==> src/rtl/uart_transceiver_pkg.sv <==
// ============================================================================
// Module      : UartGlobalPkg
// Description : Shared definitions for the UART transceiver. It holds the
//               FSM state encoding used by both TX and RX, the legal
//               parameter ranges, and the parity-bit count selected by the
//               compile-time parity option.
// Options     : UART_PARITY_EN -- when defined, a parity bit is included in
//               every frame.
// Revision    : 1.0 -- initial release
// ============================================================================
`default_nettype none

package UartGlobalPkg;

    // Frame-level state. TX and RX both use this encoding.
    typedef enum logic [2:0] {
        ST_IDLE   = 3'd0,
        ST_START  = 3'd1,
        ST_DATA   = 3'd2,
        ST_PARITY = 3'd3,
        ST_STOP   = 3'd4
    } uart_state_e;

    // Legal parameter ranges. These are checked when the design elaborates.
    localparam int DATA_WIDTH_MIN   = 5;
    localparam int DATA_WIDTH_MAX   = 9;
    localparam int STOP_BITS_MIN    = 1;
    localparam int STOP_BITS_MAX    = 2;
    localparam int CLKS_PER_BIT_MIN = 4;

    // Bit counter width. It covers data indices 0..DATA_WIDTH_MAX-1.
    localparam int BIT_CNT_W = 4;

`ifdef UART_PARITY_EN
    localparam int PARITY_BITS = 1;
`else
    localparam int PARITY_BITS = 0;
`endif

endpackage : UartGlobalPkg

`default_nettype wire

==> src/rtl/uart_rx_sampler.sv <==
// ============================================================================
// Module      : uart_rx_sampler
// Description : UART receive path. The asynchronous rx pin passes through a
//               2-flop synchronizer. One history flop then provides
//               falling-edge detection. After a start edge the FSM waits
//               half a bit period to validate the start bit. It then samples
//               every later bit at mid-bit and registers the completed word
//               together with its error flags.
// Ports       : clk, reset (async, active-low), rx (serial in),
//               rx_data / rx_valid / rx_parity_err / rx_frame_err (result).
// Options     : UART_PARITY_EN -- when defined, a parity bit is expected
//               after the data bits and is checked.
// Revision    : 1.0 -- initial release
// ============================================================================
`default_nettype none

module uart_rx_sampler
    import UartGlobalPkg::*;
#(
    parameter int DATA_WIDTH   = 8,
    parameter int CLKS_PER_BIT = 16,
    parameter int STOP_BITS    = 1,
    parameter int PARITY_ODD   = 0
) (
    input  logic                  clk,
    input  logic                  reset,
    input  logic                  rx,
    output logic [DATA_WIDTH-1:0] rx_data,
    output logic                  rx_valid,
    output logic                  rx_parity_err,
    output logic                  rx_frame_err
);

    localparam int                   CNT_W     = $clog2(CLKS_PER_BIT);
    localparam logic [CNT_W-1:0]     BIT_END   = CNT_W'(CLKS_PER_BIT - 1);
    localparam logic [CNT_W-1:0]     HALF_END  = CNT_W'(CLKS_PER_BIT / 2 - 1);
    localparam logic [BIT_CNT_W-1:0] DATA_LAST = BIT_CNT_W'(DATA_WIDTH - 1);
    localparam logic [BIT_CNT_W-1:0] STOP_LAST = BIT_CNT_W'(STOP_BITS - 1);
    localparam logic                 PAR_INIT  = (PARITY_ODD != 0);
    localparam logic                 PAR_EN    = (PARITY_BITS != 0);

    generate
        if (PARITY_ODD != 0 && PARITY_ODD != 1) begin : g_bad_parity_odd
            $error("uart_rx_sampler: PARITY_ODD must be 0 or 1");
        end
    endgenerate

    // The synchronizer and history flops reset to the idle line level, so
    // leaving reset never looks like a start edge.
    logic sync1_q, sync2_q, hist_q;
    logic w_fall;

    uart_state_e                state_q, state_d;
    logic [CNT_W-1:0]           clk_cnt_q, clk_cnt_d;
    logic [BIT_CNT_W-1:0]       bit_cnt_q, bit_cnt_d;
    logic [DATA_WIDTH-1:0]      shift_q, shift_d;
    logic                       par_acc_q, par_acc_d;
    logic                       ferr_acc_q, ferr_acc_d;
    logic [DATA_WIDTH-1:0]      data_q, data_d;
    logic                       valid_q, valid_d;
    logic                       perr_q, perr_d;
    logic                       ferr_q, ferr_d;
    logic                       w_bit_end;

    // A falling edge needs a 1 followed by a 0. A line held low therefore
    // cannot re-arm the receiver until it has gone high again.
    assign w_fall    = hist_q & ~sync2_q;
    assign w_bit_end = (clk_cnt_q == BIT_END);

    always_comb begin
        state_d    = state_q;
        clk_cnt_d  = clk_cnt_q + CNT_W'(1);
        bit_cnt_d  = bit_cnt_q;
        shift_d    = shift_q;
        par_acc_d  = par_acc_q;
        ferr_acc_d = ferr_acc_q;
        data_d     = data_q;
        valid_d    = 1'b0;
        perr_d     = perr_q;
        ferr_d     = ferr_q;

        case (state_q)
            ST_IDLE: begin
                clk_cnt_d = '0;
                if (w_fall) begin
                    state_d    = ST_START;
                    bit_cnt_d  = '0;
                    ferr_acc_d = 1'b0;
                    // Seeding with the parity sense makes the accumulator
                    // end at 0 for a correct frame, in both odd and even modes.
                    par_acc_d  = PAR_INIT;
                end
            end
            ST_START: begin
                if (clk_cnt_q == HALF_END) begin
                    clk_cnt_d = '0;
                    state_d   = sync2_q ? ST_IDLE : ST_DATA;
                end
            end
            ST_DATA: begin
                if (w_bit_end) begin
                    clk_cnt_d = '0;
                    shift_d   = {sync2_q, shift_q[DATA_WIDTH-1:1]};
                    par_acc_d = par_acc_q ^ sync2_q;
                    if (bit_cnt_q == DATA_LAST) begin
                        bit_cnt_d = '0;
`ifdef UART_PARITY_EN
                        state_d   = ST_PARITY;
`else
                        state_d   = ST_STOP;
`endif
                    end else begin
                        bit_cnt_d = bit_cnt_q + BIT_CNT_W'(1);
                    end
                end
            end
            ST_PARITY: begin
                if (w_bit_end) begin
                    clk_cnt_d = '0;
                    par_acc_d = par_acc_q ^ sync2_q;
                    state_d   = ST_STOP;
                end
            end
            ST_STOP: begin
                if (w_bit_end) begin
                    clk_cnt_d  = '0;
                    ferr_acc_d = ferr_acc_q | ~sync2_q;
                    if (bit_cnt_q == STOP_LAST) begin
                        bit_cnt_d = '0;
                        state_d   = ST_IDLE;
                        valid_d   = 1'b1;
                        data_d    = shift_q;
                        ferr_d    = ferr_acc_q | ~sync2_q;
                        perr_d    = PAR_EN & par_acc_q;
                    end else begin
                        bit_cnt_d = bit_cnt_q + BIT_CNT_W'(1);
                    end
                end
            end
            default: begin
                state_d   = ST_IDLE;
                clk_cnt_d = '0;
            end
        endcase
    end

    always_ff @(posedge clk or negedge reset) begin
        if (!reset) begin
            sync1_q    <= 1'b1;
            sync2_q    <= 1'b1;
            hist_q     <= 1'b1;
            state_q    <= ST_IDLE;
            clk_cnt_q  <= '0;
            bit_cnt_q  <= '0;
            shift_q    <= '0;
            par_acc_q  <= 1'b0;
            ferr_acc_q <= 1'b0;
            data_q     <= '0;
            valid_q    <= 1'b0;
            perr_q     <= 1'b0;
            ferr_q     <= 1'b0;
        end else begin
            sync1_q    <= rx;
            sync2_q    <= sync1_q;
            hist_q     <= sync2_q;
            state_q    <= state_d;
            clk_cnt_q  <= clk_cnt_d;
            bit_cnt_q  <= bit_cnt_d;
            shift_q    <= shift_d;
            par_acc_q  <= par_acc_d;
            ferr_acc_q <= ferr_acc_d;
            data_q     <= data_d;
            valid_q    <= valid_d;
            perr_q     <= perr_d;
            ferr_q     <= ferr_d;
        end
    end

    assign rx_data       = data_q;
    assign rx_valid      = valid_q;
    assign rx_parity_err = perr_q;
    assign rx_frame_err  = ferr_q;

endmodule : uart_rx_sampler

`default_nettype wire

==> src/rtl/uart_transceiver.sv <==
// ============================================================================
// Module      : uart_transceiver
// Description : Full-duplex UART engine. The TX FSM serialises words that
//               are accepted on a valid/ready handshake. RX is handled by
//               the uart_rx_sampler sub-module. The two paths are fully
//               independent.
// Ports       : clk, reset (async, active-low)
//               tx_data / tx_valid / tx_ready -- transmit handshake
//               tx -- serial out (idles high), rx -- serial in (async)
//               rx_data / rx_valid / rx_parity_err / rx_frame_err -- result
// Options     : UART_PARITY_EN -- when defined, a parity bit is generated
//               on TX and checked on RX.
// Revision    : 1.0 -- initial release
// ============================================================================
`default_nettype none

module uart_transceiver
    import UartGlobalPkg::*;
#(
    parameter int DATA_WIDTH   = 8,
    parameter int CLKS_PER_BIT = 16,
    parameter int STOP_BITS    = 1,
    parameter int PARITY_ODD   = 0
) (
    input  logic                  clk,
    input  logic                  reset,
    input  logic [DATA_WIDTH-1:0] tx_data,
    input  logic                  tx_valid,
    output logic                  tx_ready,
    output logic                  tx,
    input  logic                  rx,
    output logic [DATA_WIDTH-1:0] rx_data,
    output logic                  rx_valid,
    output logic                  rx_parity_err,
    output logic                  rx_frame_err
);

    generate
        if (DATA_WIDTH < DATA_WIDTH_MIN || DATA_WIDTH > DATA_WIDTH_MAX) begin : g_bad_data_width
            $error("uart_transceiver: DATA_WIDTH out of range 5..9");
        end
        if (STOP_BITS < STOP_BITS_MIN || STOP_BITS > STOP_BITS_MAX) begin : g_bad_stop_bits
            $error("uart_transceiver: STOP_BITS must be 1 or 2");
        end
        if (CLKS_PER_BIT < CLKS_PER_BIT_MIN) begin : g_bad_clks_per_bit
            $error("uart_transceiver: CLKS_PER_BIT must be at least 4");
        end
    endgenerate

    localparam int                   CNT_W     = $clog2(CLKS_PER_BIT);
    localparam logic [CNT_W-1:0]     BIT_END   = CNT_W'(CLKS_PER_BIT - 1);
    localparam logic [BIT_CNT_W-1:0] DATA_LAST = BIT_CNT_W'(DATA_WIDTH - 1);
    localparam logic [BIT_CNT_W-1:0] STOP_LAST = BIT_CNT_W'(STOP_BITS - 1);
    localparam logic                 PAR_INIT  = (PARITY_ODD != 0);

    uart_state_e           tx_state_q, tx_state_d;
    logic [CNT_W-1:0]      tx_clk_cnt_q, tx_clk_cnt_d;
    logic [BIT_CNT_W-1:0]  tx_bit_cnt_q, tx_bit_cnt_d;
    logic [DATA_WIDTH-1:0] tx_shift_q, tx_shift_d;
    logic                  tx_par_q, tx_par_d;
    logic                  tx_q, tx_d;
    logic                  w_tx_bit_end;

    assign w_tx_bit_end = (tx_clk_cnt_q == BIT_END);
    assign tx_ready     = (tx_state_q == ST_IDLE);

    always_comb begin
        tx_state_d   = tx_state_q;
        tx_clk_cnt_d = w_tx_bit_end ? '0 : tx_clk_cnt_q + CNT_W'(1);
        tx_bit_cnt_d = tx_bit_cnt_q;
        tx_shift_d   = tx_shift_q;
        tx_par_d     = tx_par_q;

        case (tx_state_q)
            ST_IDLE: begin
                tx_clk_cnt_d = '0;
                if (tx_valid) begin
                    tx_state_d   = ST_START;
                    tx_bit_cnt_d = '0;
                    tx_shift_d   = tx_data;
                    tx_par_d     = (^tx_data) ^ PAR_INIT;
                end
            end
            ST_START: begin
                if (w_tx_bit_end) begin
                    tx_state_d = ST_DATA;
                end
            end
            ST_DATA: begin
                if (w_tx_bit_end) begin
                    tx_shift_d = {1'b0, tx_shift_q[DATA_WIDTH-1:1]};
                    if (tx_bit_cnt_q == DATA_LAST) begin
                        tx_bit_cnt_d = '0;
`ifdef UART_PARITY_EN
                        tx_state_d   = ST_PARITY;
`else
                        tx_state_d   = ST_STOP;
`endif
                    end else begin
                        tx_bit_cnt_d = tx_bit_cnt_q + BIT_CNT_W'(1);
                    end
                end
            end
            ST_PARITY: begin
                if (w_tx_bit_end) begin
                    tx_state_d = ST_STOP;
                end
            end
            ST_STOP: begin
                if (w_tx_bit_end) begin
                    if (tx_bit_cnt_q == STOP_LAST) begin
                        tx_bit_cnt_d = '0;
                        tx_state_d   = ST_IDLE;
                    end else begin
                        tx_bit_cnt_d = tx_bit_cnt_q + BIT_CNT_W'(1);
                    end
                end
            end
            default: begin
                tx_state_d   = ST_IDLE;
                tx_clk_cnt_d = '0;
            end
        endcase

        // The line level is decoded from the next state and then registered,
        // so the pin is driven glitch-free straight from a flop.
        case (tx_state_d)
            ST_START:  tx_d = 1'b0;
            ST_DATA:   tx_d = tx_shift_d[0];
            ST_PARITY: tx_d = tx_par_d;
            default:   tx_d = 1'b1;
        endcase
    end

    always_ff @(posedge clk or negedge reset) begin
        if (!reset) begin
            tx_state_q   <= ST_IDLE;
            tx_clk_cnt_q <= '0;
            tx_bit_cnt_q <= '0;
            tx_shift_q   <= '0;
            tx_par_q     <= 1'b0;
            tx_q         <= 1'b1;
        end else begin
            tx_state_q   <= tx_state_d;
            tx_clk_cnt_q <= tx_clk_cnt_d;
            tx_bit_cnt_q <= tx_bit_cnt_d;
            tx_shift_q   <= tx_shift_d;
            tx_par_q     <= tx_par_d;
            tx_q         <= tx_d;
        end
    end

    assign tx = tx_q;

    uart_rx_sampler #(
        .DATA_WIDTH   (DATA_WIDTH),
        .CLKS_PER_BIT (CLKS_PER_BIT),
        .STOP_BITS    (STOP_BITS),
        .PARITY_ODD   (PARITY_ODD)
    ) u_rx_sampler (
        .clk           (clk),
        .reset         (reset),
        .rx            (rx),
        .rx_data       (rx_data),
        .rx_valid      (rx_valid),
        .rx_parity_err (rx_parity_err),
        .rx_frame_err  (rx_frame_err)
    );

endmodule : uart_transceiver

`default_nettype wire

==> config.mk <==
export PLATFORM = asap7
export DESIGN_NAME = uart_transceiver
export DESIGN_NICKNAME = d
export VERILOG_FILES = /design/src/rtl/uart_transceiver_pkg.sv /design/src/rtl/uart_rx_sampler.sv /design/src/rtl/uart_transceiver.sv
export SDC_FILE = /design/constraint.sdc
export NUM_CORES = 1
export LEC_CHECK = 0
export BUFFER_PORTS_ARGS = -buffer_cell BUFx3_ASAP7_75t_R
export CORE_UTILIZATION = 40
export CORNER = BC
export DETAILED_ROUTE_END_ITERATION = 8
export PLACE_DENSITY = 0.6
export SYNTH_ARGS = -nofsm -noshare
export SYNTH_HDL_FRONTEND = slang
export SYNTH_SLANG_ARGS = --single-unit
==> constraint.sdc <==
# times in ps, capacitances in fF
create_clock -name clk -period 210 [get_ports clk]
set_input_delay 10.5 -clock clk [delete_from_list [all_inputs] [get_ports clk]]
set_output_delay 10.5 -clock clk [all_outputs]
set_load 1 [all_outputs]
==> results of run 1 <==
==> logic make-up (layout without fill, tap and decap cells) <==
| family | Yosys count | after routing |
|---|---|---|
| DFF | 54 | 54 |
| other | 2 | 55 |
| buffers and inverters | 44 | 102 |
| and+or+nand+nor | 103 | 103 |
| adders and majority gates | 2 | 2 |
| AOI/OAI and AO/OA | 73 | 73 |
| xor gates and xnor gates | 11 | 11 |
==> power by group through the flow <==
stage          Clock [mW]  Sequential [mW]  Combinational [mW]
3_5_place_dp            0            0.489               0.541
4_1_cts             0.191            0.482               0.560
6_report            0.185            0.482               0.562
5_1_grt             0.199            0.487               0.589
2_1_floorplan           0            0.474               0.485
3_3_place_gp            0            0.489               0.537
==> area by class of cell <==
type	count	area (um2)	area share, %
Timing Repair Buffer	64	5.22	9.97
Clock inverter	3	0.510	0.975
Clock buffer	5	0.365	0.697
Tap cell	76	2.22	4.24
Multi-Input combinational cell	189	19.8	37.8
Sequential cell	54	20.5	39.1
Tie cell	55	2.41	4.60
Inverter	30	1.34	2.56
==> worst min-delay path, stage by stage <==
cell and delay (ps):
BUFx2 11, BUFx3 13, NAND2x1 7, OA211x2 17
AOI21x1 5
==> routing by layer <==
layer / up-vias / routed length [um]
M7: - / 0
M6: 0 / 0
M5: 0 / 14
M4: 14 / 51
M3: 109 / 387
M2: 1676 / 300
M1: 1142 / -
==> synthesized netlist by cell type <==
| cell | number | area (um2) |
|---|---|---|
| AND2x2 | 22 | 1.92 |
| AND3x1 | 15 | 1.31 |
| AND3x2 | 1 | 0.102 |
| AND4x1 | 5 | 0.510 |
| AND5x1 | 1 | 0.117 |
| AO211x2 | 1 | 0.233 |
| AO21x1 | 12 | 1.05 |
| AO21x2 | 1 | 0.102 |
| AO221x1 | 3 | 0.437 |
| AO32x1 | 3 | 0.350 |
| AOI211x1 | 2 | 0.350 |
| AOI21x1 | 17 | 1.98 |
| BUFx2 | 6 | 0.437 |
| BUFx3 | 6 | 0.525 |
| BUFx6f | 2 | 0.292 |
| DFFASRHQNx1 | 54 | 20.5 |
| INVx1 | 28 | 1.22 |
| INVx2 | 2 | 0.117 |
| MAJx2 | 2 | 0.262 |
| NAND2x1 | 27 | 2.36 |
| NAND3x1 | 1 | 0.160 |
| NOR2x1 | 8 | 0.700 |
| NOR3x1 | 1 | 0.160 |
| OA211x2 | 9 | 1.05 |
| OA21x2 | 17 | 1.74 |
| OA31x2 | 1 | 0.219 |
| OAI21x1 | 7 | 0.816 |
| OR2x2 | 5 | 0.437 |
| OR3x1 | 7 | 0.612 |
| OR3x2 | 2 | 0.204 |
| OR4x1 | 6 | 0.612 |
| OR4x2 | 1 | 0.117 |
| OR5x1 | 1 | 0.117 |
| TIEHIx1 | 1 | 0.0437 |
| TIELOx1 | 1 | 0.0437 |
| XNOR2x2 | 7 | 1.12 |
| XOR2x2 | 4 | 0.642 |
==> worst paths after layout <==
path / cells after the start / slack (ps) / endpoint
max: 5 / 10 / tx_bit_cnt_q[0]
min: 5 / 2 / tx_shift_q[1]
max reg2reg: 5 / 10 / tx_bit_cnt_q[0]
min reg2reg: 1 / 32 / u_rx_sampler.sync2_q
max in group asynchronous: 5 / 125 / tx
min in group asynchronous: 5 / 7 / u_rx_sampler.rx_data[6]
==> repair_timing <==
action	in CTS	in global routing
setup buffers	0	0
resized for setup	0	0
endpoints found under the hold margin	50	3
hold buffers	23	3
==> per-stage QoR <==
| stage | power, mW | util, % | hold slack [ps] | cell area (um2) |
|---|---|---|---|---|
| 6_report | 1.23 | 49.4 | 1.51 | 52.3 |
| 5_1_grt | 1.28 | 49.4 | 0.0366 | 52.3 |
| 4_1_cts | 1.23 | 49.2 | 0.100 | 52.1 |
| 3_5_place_dp | 1.03 | 46.8 | 10.9 | 49.6 |
| 3_3_place_gp | 1.03 | 46.8 | 10.8 | 49.6 |
| 2_1_floorplan | 0.959 | - | -15.3 | 45.3 |
==> sequential cells by signal (all words and copies together) (netlist names) <==
register                   cells
tx_state_q                     3
tx                             1
u_rx_sampler.clk_cnt_q         4
u_rx_sampler.ferr_acc_q        1
u_rx_sampler.sync2_q           1
tx_shift_q                     8
u_rx_sampler.bit_cnt_q         4
u_rx_sampler.rx_data           8
u_rx_sampler.sync1_q           1
tx_par_q                       1
tx_clk_cnt_q                   4
u_rx_sampler.rx_frame_err      1
u_rx_sampler.hist_q            1
u_rx_sampler.state_q           3
u_rx_sampler.shift_q           8
tx_bit_cnt_q                   4
u_rx_sampler.rx_valid          1
==> qor.txt, run 1 <==
fin. max-slew vios - 0
internal power - 0.740 mW
VDD IR-drop max - 0.00584 V
Slew @ Worst Pin - 124 ps
Simple-Gate Fraction of Synth Area - 22.0%
required time of the critical path - 243 ps
critical-path cell list - OR4x2 > OR3x2 > AND3x2 > AO21x1 > OAI21x1
root buf cell - BUFx2
n_diodes - 0
share of cells above drive strength 1 - 36.8%
Crit-path slowest cell - DFFASRHQNx1
row cnt - 38
I/O Buffers - 23
Leak - 27.0 nW
Die ar. - 153 um2
family with the most delay on the worst path - simple AND/OR/NAND/NOR gates
post-synthesis xor/xnor area fraction - 4.11%
largest net degree at the start of global routing - 37
Setup Viol. Count Final - 0
cell area after synthesis - 43.0 um2
largest fanout on the critical path - 8
Tcrit/Tclk final - 95.4%
combinational family with the most area after synthesis - simple AND/OR/NAND/NOR gates
critical path arrival - 233 ps
M2 usage - 14.4%
post-layout min period - 200 ps
Starting DRT DRC Count - 71
Power Dens Cells - 23500 nW/um2
Num Clock Sinks - 54
Initial Utilization - 40.6%
clock latency on the worst-skew pair - 46 ps
routed vias - 2941
Synth Warn # - 1
register bit total from synthesis - 54
Final ANT Viol Nets - 0
adder-cell share of the synthesized area - 0.611%
crit path launch - tx_clk_cnt_q[2]
CP Buf/Inv Count - 0
Cells after Synth - 289
routed len/inst - 1.58 um
core area - 106 um2
Setup CP Type - reg -> reg
element type at the critical path start - register
nets@finish - 411
Yosys cell types - 37
most used routing layer - M2
Die W - 12.4 um
commonest non-fill, non-tap cells in the layout - DFFASRHQNx1, TIEHIx1, BUFx3, BUFx2, INVx1
Max-Cap Viols - 0
Peak Freq - 4.99 GHz
M3 Usage GRT - 13.0%
CP Capture Type - register
number of I/O pins - 25
Clock Skew - 5.42 ps
final worst slack - 9.74 ps
RSZ-0062 raised after global routing - no
Placement Setup Slack - 17.2 ps
status - finished, final reports clean
final hold vios - 0
synthesized area per cell - 0.149 um2
Overall Global Routing Usage - 6.33%
switching share of total power - 39.7%
vias in the first global route - 2734
Final HPWL DP - 527 um
GR Util M4 - 1.87%
max_slew headroom - 61.3%
share of the synthesized area in compound gates (AO/OA/AOI/OAI) - 19.4%
P&R area growth vs syn - 21.8%
final wirelength - 754 um
Non-Filler Instances - 476
drt first pass iters - 4
Gate power share - 45.7%
CTS tree - done
Min-Delay Path Class - in -> reg
P_sw - 0.488 mW
fillers - 567
first-pass GRT wire length - 1260 um
Reg-to-Reg Start - tx_clk_cnt_q[2]
DRC Markers - 0
clock buffer depth - 2
Die Ht - 12.4 um
global placement routability congestion - 0.557
Placed Instances - 442
Largest stage delay, worst path - 54 ps
H-tree levels - 2
Final TNS setup - 0 ps
register area share after synthesis - 47.7%
CTS Buf Count - 5
clock network power share - 15.1%
Reg power frac - 39.2%
beginning of the worst hold path - tx_data[1]
vias per std cell - 6.18
Reg clk slew, reported paths - 39 ps
gr ovfl total - 0
Power figures use the tool's default switching activity.
==> inputs of run 2 (changes only) <==
==> constraint.sdc (replaced) <==
# times in ps, capacitances in fF
create_clock -name clk -period 210 [get_ports clk]
set_input_delay 31.5 -clock clk [delete_from_list [all_inputs] [get_ports clk]]
set_output_delay 31.5 -clock clk [all_outputs]
set_load 1 [all_outputs]
==> run 2 against run 1 <==
Sequential share of layout area rose by 1.4 points. Critical path depth is the same. Hold slack improved by 5.4 ps. Sequential power increased by 1%.
==> qor.txt, run 2 (synthesized netlist as in run 1, its figures left out) <==
reg2reg end - u_rx_sampler.bit_cnt_q[1]
Min-Delay Path Class - in -> reg
WHS Endpoint - u_rx_sampler.sync1_q
Max-Cap Viols - 0 (unchanged)
I/O Buffers - 23 (unchanged)
clock latency on the worst-skew pair - 45 ps (about the same)
row cnt - 38 (unchanged)
nets@finish - 390 (-5.1%)
root buf cell - BUFx2
final hold vios - 0 (unchanged)
critical path arrival - 232 ps (about the same)
Placed Instances - 440 (-0.45%)
CTS tree - done
Reg-to-Reg Start - u_rx_sampler.state_q[1]
Final TNS setup - 0 ps (unchanged)
Initial Utilization - 40.6% (unchanged)
Die Ht - 12.4 um (unchanged)
VDD IR-drop max - 0.00561 V (-4.0%)
Slew @ Worst Pin - 101 ps (-22.7 ps)
Setup CP Type - reg -> reg
H-tree levels - 2 (unchanged)
critical-path cell list - OR5x1 > OA31x2 > AO221x1 > OA21x2 > AOI21x1
Reg clk slew, reported paths - 34 ps (-6 ps)
Peak Freq - 4.97 GHz (-0.50%)
Tcrit/Tclk final - 95.8% (+0.48 points)
share of cells above drive strength 1 - 33.2% (-3.5 points)
reg2reg path depth - 5 (unchanged)
family with the most delay on the worst path - compound AO/OA/AOI/OAI gates
required time of the critical path - 241 ps (-2 ps)
n_diodes - 0 (unchanged)
DP Area - 49.4 um2 (-0.24%)
vias per std cell - 6.32 (+2.2%)
gr ovfl total - 0 (unchanged)
Final ANT Viol Nets - 0 (unchanged)
P&R area growth vs syn - 17.7%
routed len/inst - 1.53 um (-3.7%)
Largest stage delay, worst path - 72 ps (+18 ps)
RSZ-0062 raised after global routing - no
drt first pass iters - 2 (-2)
Setup Viol. Count Final - 0 (unchanged)
number of I/O pins - 25 (unchanged)
Power Dens Cells - 23700 nW/um2 (+1.1%)
status - finished, final reports clean
Final HPWL DP - 515 um (-2.2%)
largest net degree at the start of global routing - 45 (+22%)
Overall Global Routing Usage - 5.94% (-0.39 points)
core area - 106 um2 (unchanged)
Starting DRT DRC Count - 88 (+24%)
Clock Skew - 5.69 ps (+0.270 ps)
final wirelength - 694 um (-8.0%)
Leak - 26.0 nW (-3.7%)
Die ar. - 153 um2 (unchanged)
Die W - 12.4 um (unchanged)
Num Clock Sinks - 54 (unchanged)
CTS Buf Count - 5 (unchanged)
vias in the first global route - 2654 (-2.9%)
beginning of the worst hold path - rx
largest fanout on the critical path - 10 (+2)
max_slew headroom - 68.4% (+7.1 points)
CP Buf/Inv Count - 0 (unchanged)
Hold Path Depth - 3 (-2)
routed vias - 2874 (-2.3%)
post-layout min period - 201 ps (+1.01 ps)
r2r setup slk - 9 ps (about the same)
global placement routability congestion - 0.553 (-0.56%)
CP Capture Type - register
commonest non-fill, non-tap cells in the layout - DFFASRHQNx1, TIEHIx1, BUFx3, INVx1, NAND2x1
first-pass GRT wire length - 1190 um (-5.9%)
clock buffer depth - 2 (unchanged)
Crit-path slowest cell - DFFASRHQNx1
element type at the critical path start - register
Non-Filler Instances - 455 (-4.4%)
fin. max-slew vios - 0 (unchanged)
DRC Markers - 0 (unchanged)
Design Area, Final - 50.6 um2 (-3.4%)
fillers - 592 (+4.4%)
[run 2: cell count changes in the layout (fill, tap and decap cells not counted)]
cell,change
CKINVDCx6p67,-1
BUFx6f,+1
BUFx2,-19
BUFx3,-3
INVx5,+1
INVx3,+1
INVx4,-1
[run 2: area by class of cell]
class                      instances  area [um2]  area share [%]
tie                               55        2.41            4.76
inverter                          30        1.34            2.65
timing repair buffer              43        3.72            7.35
sequential                        54        20.5            40.5
clock buffer                       5       0.365           0.721
clock inverter                     3       0.248           0.490
tap                               76        2.22            4.38
multi-input combinational        189        19.8            39.2
[run 2: timing repair]
item,4_1_cts,5_1_grt
endpoints found under the hold margin,39,1
resized for setup,0,0
hold buffers,6,1
setup buffers,0,0
[run 2: tightest hold or removal path, delay by kind of cell]
kind	cells	cell delay, ps
buffers and inverters	3	34
[run 2: report_power, final]
part | switching [mW] | internal (mW) | leakage [nW]
combinational | 0.255 | 0.284 | 19.9
clock | 0.130 | 0.0433 | 0.397
sequential | 0.0899 | 0.398 | 5.76
[run 2: worst max path at each step]
stage | to | slack, ps | from | cells past startpoint
after global routing | u_rx_sampler.bit_cnt_q[1] | 3 | u_rx_sampler.state_q[1] | 5
after floorplan | tx | 19 | tx_clk_cnt_q[0] | 6
after CTS | u_rx_sampler.bit_cnt_q[1] | 10 | u_rx_sampler.state_q[1] | 5
final | u_rx_sampler.bit_cnt_q[1] | 9 | u_rx_sampler.state_q[1] | 5
after detailed placement | u_rx_sampler.bit_cnt_q[1] | 16 | u_rx_sampler.state_q[1] | 5
after global placement | tx_bit_cnt_q[0] | 19 | tx_clk_cnt_q[2] | 5
[run 2: per-layer routing]
metal,vias to the layer above,GRT usage [%],routed length (um)
M7,-,0,0
M6,0,0,0
M5,0,1.85,16
M4,17,1.95,54
M3,115,11.8,348
M2,1642,13.6,275
M1,1100,-,-
[run 2: through the flow]
step	util, %	power (mW)	hold WS (ps)	setup slack (ps)
6_report	47.8	1.20	6.93	8.72
5_1_grt	47.8	1.25	1.59	2.89
4_1_cts	47.7	1.20	0.935	9.51
3_5_place_dp	46.7	1.03	31.3	15.6
3_3_place_gp	46.7	1.02	31.6	18.6
2_1_floorplan	-	0.959	5.71	19.2
